File: src/rtl/step_ctrl_pkg.sv
// Shared definitions for the step controller: FSM state encoding and
// the width of the button debounce counter.
package step_ctrl_pkg;

   typedef enum logic [1:0] {
      STOP = 2'd0,
      RUN  = 2'd1,
      STEP = 2'd2,
      HALT = 2'd3
   } ctrlState_t;

   localparam int unsigned DEBOUNCE_WIDTH = 16;

endpackage

File: src/rtl/button_debouncer.sv
// Synchronizes the raw step pushbutton, filters contact bounce and emits
// a one-cycle stepPress on each accepted press (stable 0->1 transition).
module button_debouncer
   import step_ctrl_pkg::*;
#(
   parameter int unsigned DEBOUNCE_CYCLES = 16
)
(
   input  logic clockIn,
   input  logic resetN,
   input  logic buttonRaw,
   output logic stableLevel,
   output logic stepPress
);

   localparam logic [DEBOUNCE_WIDTH-1:0] COUNT_LAST = DEBOUNCE_WIDTH'(DEBOUNCE_CYCLES - 1);

   logic                      buttonMeta;
   logic                      buttonSync;
   logic [DEBOUNCE_WIDTH-1:0] debounceCount;

   // Two-flop synchronizer for the asynchronous button level
   always_ff @(posedge clockIn or negedge resetN) begin
      if (!resetN) begin
         buttonMeta <= 1'b0;
         buttonSync <= 1'b0;
      end else begin
         buttonMeta <= buttonRaw;
         buttonSync <= buttonMeta;
      end
   end

   // Accept a new level only after it persists DEBOUNCE_CYCLES cycles; pulse on accepted rise
   always_ff @(posedge clockIn or negedge resetN) begin
      if (!resetN) begin
         stableLevel   <= 1'b0;
         debounceCount <= '0;
         stepPress     <= 1'b0;
      end else begin
         stepPress <= 1'b0;
         if (buttonSync != stableLevel) begin
            if (debounceCount == COUNT_LAST) begin
               stableLevel   <= buttonSync;
               debounceCount <= '0;
               stepPress     <= buttonSync;
            end else begin
               debounceCount <= debounceCount + DEBOUNCE_WIDTH'(1);
            end
         end else begin
            debounceCount <= '0;
         end
      end
   end

endmodule

File: src/rtl/step_controller.sv
// CPU clock-enable controller: free-run, single-step and halt handling.
// Issues one-cycle cpuEnable pulses aligned to rising edges of slowClock
// and counts them in stepCount.
module step_controller
   import step_ctrl_pkg::*;
#(
   parameter int unsigned DEBOUNCE_CYCLES = 16
)
(
   input  logic        clockIn,
   input  logic        resetN,
   input  logic        slowClock,
   input  logic        runSwitch,
   input  logic        stepButton,
   input  logic        haltReq,
   output logic        cpuEnable,
   output logic        running,
   output logic [15:0] stepCount
);

   logic       slowMeta;
   logic       slowSync;
   logic       slowDly;
   logic       slowTick;
   logic       runMeta;
   logic       runSync;
   logic       buttonLevel;
   logic       stepPress;
   logic       enableNext;
   ctrlState_t state;
   ctrlState_t stateNext;

   button_debouncer #(
      .DEBOUNCE_CYCLES(DEBOUNCE_CYCLES)
   ) u_debouncer (
      .clockIn    (clockIn),
      .resetN     (resetN),
      .buttonRaw  (stepButton),
      .stableLevel(buttonLevel),
      .stepPress  (stepPress)
   );

   // Synchronize slowClock and runSwitch; keep a delayed slowClock copy for edge detection
   always_ff @(posedge clockIn or negedge resetN) begin
      if (!resetN) begin
         slowMeta <= 1'b0;
         slowSync <= 1'b0;
         slowDly  <= 1'b0;
         runMeta  <= 1'b0;
         runSync  <= 1'b0;
      end else begin
         slowMeta <= slowClock;
         slowSync <= slowMeta;
         slowDly  <= slowSync;
         runMeta  <= runSwitch;
         runSync  <= runMeta;
      end
   end

   // One clockIn cycle per slowClock rising edge
   always_comb begin
      slowTick = slowSync & ~slowDly;
   end

   // Next state and enable decision; haltReq outranks any tick, stop request outranks a run tick
   always_comb begin
      stateNext  = state;
      enableNext = 1'b0;
      case (state)
         STOP: begin
            if (runSync) begin
               stateNext = RUN;
            end else if (stepPress) begin
               stateNext = STEP;
            end
         end
         RUN: begin
            if (haltReq) begin
               stateNext = HALT;
            end else if (!runSync) begin
               stateNext = STOP;
            end else if (slowTick) begin
               enableNext = 1'b1;
            end
         end
         STEP: begin
            if (haltReq) begin
               stateNext = HALT;
            end else if (slowTick) begin
               enableNext = 1'b1;
               stateNext  = STOP;
            end
         end
         HALT: begin
            if (!runSync && !buttonLevel) begin
               stateNext = STOP;
            end
         end
         default: stateNext = STOP;
      endcase
   end

   // State, registered outputs and the pulse counter
   always_ff @(posedge clockIn or negedge resetN) begin
      if (!resetN) begin
         state     <= STOP;
         cpuEnable <= 1'b0;
         running   <= 1'b0;
         stepCount <= '0;
      end else begin
         state     <= stateNext;
         cpuEnable <= enableNext;
         running   <= (stateNext == RUN);
         if (enableNext) begin
            stepCount <= stepCount + 16'd1;
         end
      end
   end

endmodule
File: config.mk
export PLATFORM = asap7
export DESIGN_NAME = step_controller
export DESIGN_NICKNAME = d
export VERILOG_FILES = /design/src/rtl/step_ctrl_pkg.sv /design/src/rtl/button_debouncer.sv /design/src/rtl/step_controller.sv
export SDC_FILE = /design/constraint.sdc
export NUM_CORES = 1
export LEC_CHECK = 0
export BUFFER_PORTS_ARGS = -buffer_cell BUFx2_ASAP7_75t_R
export CORE_UTILIZATION = 50
export CORNER = BC
export DETAILED_ROUTE_END_ITERATION = 16
export HOLD_SLACK_MARGIN = 5.0
export PLACE_DENSITY = 0.74
export SETUP_SLACK_MARGIN = 2.0
export SKIP_CTS_REPAIR_TIMING = 1
export SLEW_MARGIN = 5
export SYNTH_ARGS = -nofsm -noshare
export SYNTH_HDL_FRONTEND = slang
export SYNTH_SLANG_ARGS = --single-unit
File: constraint.sdc
# times in ps, capacitances in fF
create_clock -name clockIn -period 197 [get_ports clockIn]
set_clock_uncertainty 5 [all_clocks]
set_input_delay 29.55 -clock clockIn [delete_from_list [all_inputs] [get_ports clockIn]]
set_output_delay 29.55 -clock clockIn [all_outputs]
set_load 5 [all_outputs]
==> results of run 1 <==
## worst max-delay path, stage by stage (launching register included)
cell	delay, ps
DFFASRHQNx1	46
OR4x2	40
OR3x2	28
OR4x1	35
XOR2x2	28
AND2x4	13
## placed cells by master, fill, tap and decap left out, types with 2 or more instances in the layout
cell type    instances
OR3x1               14
OR4x1                9
XOR2x2               5
BUFx2               37
AND2x2               5
INVx1               29
AO21x1               5
OR2x4                3
DFFASRHQNx1         45
AND4x1               2
XNOR2x2             14
OR5x1                4
OR3x4                3
BUFx3               21
TIEHIx1             45
NAND2x1             11
AND3x1              12
OAI21x1              7
AND5x1               2
## sequential cells by signal (all words and copies together), names as in the netlist
signal                     flops
stepCount                     16
u_debouncer.debounceCount     16
state                          2
cpuEnable                      1
runMeta                        1
runSync                        1
running                        1
slowDly                        1
slowMeta                       1
slowSync                       1
u_debouncer.buttonMeta         1
u_debouncer.buttonSync         1
u_debouncer.stableLevel        1
u_debouncer.stepPress          1
## layout make-up
class                      count  area share [%]
clock inverter                 1          0.1884
sequential                    45           44.08
inverter                      30           3.429
tap                           56           4.220
multi-input combinational    106           30.29
timing repair buffer          54           11.15
tie                           45           5.087
clock buffer                   6           1.545
## final timing paths
| kind | startpoint | end | slack (ps) |
|---|---|---|---|
| min in group clockIn | slowClock | slowMeta | 16 |
| worst min-delay path | resetN | u_debouncer.debounceCount[7] | 3 |
| worst min register to register | u_debouncer.buttonMeta | u_debouncer.buttonSync | 25 |
| worst max register to register | u_debouncer.debounceCount[3] | u_debouncer.debounceCount[14] | -12 |
| max in group asynchronous | resetN | u_debouncer.debounceCount[13] | 146 |
| worst max-delay path | u_debouncer.debounceCount[3] | u_debouncer.debounceCount[14] | -12 |
## power by group through the flow
stage	registers (mW)	logic, mW	clock network (mW)
floorplan	0.370	0.211	0
global placement	0.356	0.313	0
detailed placement	0.356	0.316	0
CTS	0.348	0.316	0.181
global route	0.351	0.337	0.190
finish	0.348	0.323	0.180
## logic make-up (layout without fill, tap and decap cells)
kind of cell           after synthesis  in the layout  share of synthesized area (%)
AO/OA/AOI/OAI                       15             16                          5.326
XOR/XNOR                            19             19                          10.03
buffers and inverters               34             91                          5.518
flip-flops                          45             45                          56.14
other                                1             45                         0.1440
AND/OR/NAND/NOR                     71             71                          22.84
## layer usage
layer,GRT usage [%],up-vias
M2,13.42,1102
M5,2.489,0
M7,0,-
M6,0,0
M4,2.095,18
M1,-,770
M3,12.88,88
==> results.json, run 1 <==
{
  "syn_to_final_growth_pct": 27.35,
  "placement.io_buffers": 23,
  "first_pass_iters": 3,
  "finalSetupTns_ps": -26.46,
  "place.detailed.hpwl_um": 348.7,
  "total_power_uw": 850.8,
  "ys_ff_latch": 45,
  "instances_no_fill": 343,
  "dp_cells": 323,
  "drtAntennaViolNets": 0,
  "grt_pass1_wl_um": 778,
  "crit_required_ps": 220,
  "seq_area_sq_um": 17.06,
  "multi_input_area_sq_um": 11.72,
  "yosysTopAreaCellShare_pct": 56.14,
  "violations": "setup timing",
  "max_freq_ghz": 4.789,
  "via_per_inst": 5.767,
  "wl_m2_um": 191,
  "whs_ps": 3.269,
  "top_layer_used": "M5",
  "clock_latency_ps": 40,
  "m3WireLength_um": 247,
  "core_sq_um": 58.38,
  "pre_cts_slack_ps": -8.936,
  "switchingPower_uw": 321.5,
  "fp.dieW_um": 9.795,
  "period_share_pct": 106.0,
  "cts.htree.levels": 2,
  "routedWlPerCell_um": 1.423,
  "netSwitchingFraction_pct": 37.78,
  "synthFlopType": "DFFASRHQNx1",
  "start_util_pct": 52.05,
  "cts_made_buffers": 5,
  "p_int_uw": 529.3,
  "async_reset_ff_share_pct": 100.0,
  "r2r_cells": 5,
  "status": "finished, violations left",
  "overflow": 0,
  "dr_wl_m4_um": 35,
  "diodes": 0,
  "path_clk_slew_ps": 27,
  "worst_pin_slew_ps": 156.5,
  "final_area_sq_um": 38.70,
  "nets": 293,
  "synth_area_leaders": "DFFASRHQNx1 56%, XNOR2x2 7.4%, INVx1 4.3%",
  "die_area_sq_um": 95.94,
  "rsz0062_at_grt": "yes",
  "layout_setup_ws_ps": -11.81,
  "placementRows": 28,
  "num_io_pins": 24,
  "yosysMostFrequentCell": "DFFASRHQNx1",
  "place.gp.congestion": 0.5278,
  "crit_fanout": 6,
  "period_minus_slack_ps": 208.8,
  "finalSetupViolations": 4,
  "clockBufferDepth": 2,
  "drt-total-wl_um": 488,
  "drive_gt1_share_pct": 34.84,
  "worstSetupPathType": "reg2reg",
  "max_slew_margin_pct": 51.11,
  "grt_max_degree": 46,
  "cap_violations": 0,
  "pwr-share-seq_pct": 40.9,
  "clock-root-buffer": "BUFx2",
  "synthDistinctLibCells": 27,
  "slew_violations": 0,
  "seq_area_frac_synth_pct": 56.14,
  "finalHoldViolations": 0,
  "yosys.area.top_type": "DFFASRHQNx1",
  "cts_tree": "built",
  "placed_cell_area_sq_um": 37.00,
  "crit_path_start_kind": "register",
  "powerDensity_mw_per_mm2": 21990,
  "die_height_um": 9.795,
  "synth_commonest_cells": "45 x DFFASRHQNx1, 30 x INVx1, 14 x OR3x1, 14 x XNOR2x2, 12 x AND3x1",
  "critical_path.endpoint_type": "register",
  "hold_class": "in2async",
  "utilization_pct": 66.28,
  "vias": 1978,
  "ys_warn_count": 1,
  "vdd_drop_max_v": 0.005496,
  "nFillCells": 314,
  "comb_power_share_pct": 37.9,
  "syn_area_sq_um": 30.39,
  "clock-sinks": 45,
  "grt_pass1_vias": 1724,
  "total_leakage_power_nw": 19.69,
  "synth_area_per_cell_sq_um": 0.1642,
  "drt_iter0_drc": 28,
  "clkPwrFrac_pct": 21.2,
  "critPathArrivalTime_ps": 231,
  "drc_errors": 0,
  "synthCells": 185,
  "grt_usage_pct": 6.304
}
No activity file was read; power rests on OpenSTA's default activity.
==> run 2, diff against run 1 <==
--- a/config.mk
+++ b/config.mk
@@ -10,7 +10,7 @@
 export CORNER = BC
 export DETAILED_ROUTE_END_ITERATION = 16
 export HOLD_SLACK_MARGIN = 5.0
-export PLACE_DENSITY = 0.74
+export PLACE_DENSITY = 0.71
 export SETUP_SLACK_MARGIN = 2.0
 export SKIP_CTS_REPAIR_TIMING = 1
 export SLEW_MARGIN = 5
==> constraint.sdc (replaced) <==
# times in ps, capacitances in fF
create_clock -name clockIn -period 250 [get_ports clockIn]
set_clock_uncertainty 5 [all_clocks]
set_input_delay 37.5 -clock clockIn [delete_from_list [all_inputs] [get_ports clockIn]]
set_output_delay 37.5 -clock clockIn [all_outputs]
set_load 5 [all_outputs]
==> results.json, run 2 (synthesis gave the netlist of run 1 again) <==
{
  "vias": 1895,
  "max_freq_ghz": 4.332,
  "drive_gt1_share_pct": 28.14,
  "final_cell_mix": "45 x DFFASRHQNx1, 45 x TIEHIx1, 34 x BUFx2",
  "top_layer_used": "M5",
  "crit_path_start_kind": "register",
  "crit_fanout": 15,
  "routedWlPerCell_um": 1.429,
  "grt_max_degree": 46,
  "drt_iter0_drc": 27,
  "die_height_um": 9.795,
  "min_path_cells": 3,
  "slew_violations": 0,
  "finalHoldViolations": 0,
  "finalSetupViolations": 0,
  "placement.io_buffers": 23,
  "m3WireLength_um": 229,
  "via_per_inst": 5.940,
  "min_from": "slowClock",
  "total_leakage_power_nw": 16.60,
  "reg2reg_slack_ps": 19,
  "fp.dieW_um": 9.795,
  "place.gp.congestion": 0.5122,
  "p_int_uw": 377.9,
  "drc_errors": 0,
  "worstSetupPathType": "reg2reg",
  "dr_wl_m4_um": 26,
  "hold_end": "slowMeta",
  "clockBufferDepth": 2,
  "critical_path.endpoint_type": "register",
  "overflow": 0,
  "nets": 268,
  "timing.rr.end": "stepCount[11]",
  "crit_required_ps": 274,
  "core_sq_um": 58.38,
  "finalSetupTns_ps": 0,
  "clock_latency_ps": 43,
  "rsz0062_at_grt": "no",
  "first_pass_iters": 2,
  "placed_cell_area_sq_um": 35.34,
  "powerDensity_mw_per_mm2": 17450,
  "clock-sinks": 45,
  "num_io_pins": 24,
  "r2r_start": "state[1]",
  "grt_usage_pct": 5.996,
  "vdd_drop_max_v": 0.003508,
  "die_area_sq_um": 95.94,
  "cap_violations": 0,
  "placementRows": 28,
  "critPathArrivalTime_ps": 255,
  "max_slew_margin_pct": 54.31,
  "pwr-share-seq_pct": 45.5,
  "grt_pass1_wl_um": 758,
  "syn_to_final_growth_pct": 19.91,
  "largestRegisters": "stepCount (16), u_debouncer.debounceCount (16), state (2)",
  "wl_m2_um": 184,
  "whs_ps": 8.972,
  "cts_tree": "built",
  "final_area_sq_um": 36.44,
  "drtAntennaViolNets": 0,
  "clkPwrFrac_pct": 21.4,
  "worst_pin_slew_ps": 146.2,
  "drt-total-wl_um": 456,
  "start_util_pct": 52.05,
  "place.detailed.hpwl_um": 325,
  "status": "completed",
  "hold_class": "in2reg",
  "period_share_pct": 92.33,
  "r2r_cells": 5,
  "path_clk_slew_ps": 35,
  "grt_pass1_vias": 1727,
  "utilization_pct": 62.41,
  "cts.htree.levels": 2,
  "diodes": 0,
  "comb_power_share_pct": 33.1,
  "netSwitchingFraction_pct": 40.56,
  "switchingPower_uw": 257.9,
  "period_minus_slack_ps": 230.8,
  "clock-root-buffer": "BUFx2",
  "cts_made_buffers": 5,
  "total_power_uw": 635.8
}
==> run 2: layout make-up <==
| class | instances | area [sq um] |
|---|---|---|
| fillers | 307 | 21.94 |
| flip-flops and latches | 45 | 17.06 |
| multi-input cells | 105 | 11.61 |
| repair buffers | 30 | 2.202 |
| tie cells | 45 | 1.968 |
| well taps | 56 | 1.633 |
| inverters | 30 | 1.312 |
| clock buffers | 5 | 0.3645 |
| clock inverters | 3 | 0.2916 |
==> run 2: how the worst max path moves through the flow <==
stage	from	end	slack (ps)	cells past startpoint
after floorplan	u_debouncer.debounceCount[0]	u_debouncer.debounceCount[14]	27	6
after global placement	u_debouncer.debounceCount[4]	u_debouncer.debounceCount[14]	29	5
after detailed placement	u_debouncer.debounceCount[4]	u_debouncer.debounceCount[14]	28	5
after CTS	state[1]	stepCount[11]	21	5
after global routing	state[1]	stepCount[11]	15	5
final	state[1]	stepCount[11]	19	5
==> run 2: power groups by stage <==
stage | Sequential, mW | Combinational [mW] | Clock (mW)
after floorplan | 0.291 | 0.165 | 0
after global placement | 0.295 | 0.207 | 0
after detailed placement | 0.296 | 0.208 | 0
after CTS | 0.290 | 0.209 | 0.137
after global routing | 0.292 | 0.220 | 0.144
final | 0.290 | 0.210 | 0.136
==> run 2: critical path: stages (launching register included) <==
cell and delay (ps):
DFFASRHQNx1 58, INVx1 19, OR3x1 25, AO21x1 45, OR5x1 42, XNOR2x2 22
==> run 2: stage by stage <==
stage	cells	worst slack, ps
floorplan	229	27.15
global placement	305	29.37
detailed placement	305	27.66
CTS	313	21.03
global route	319	15.00
finish	319	19.19
==> run 2: metal layers <==
metal	vias to the layer above	GRT usage, %
M2	1089	13.46
M6	0	0
M5	0	2.009
M7	-	0
M3	69	11.62
M1	719	-
M4	18	2.388
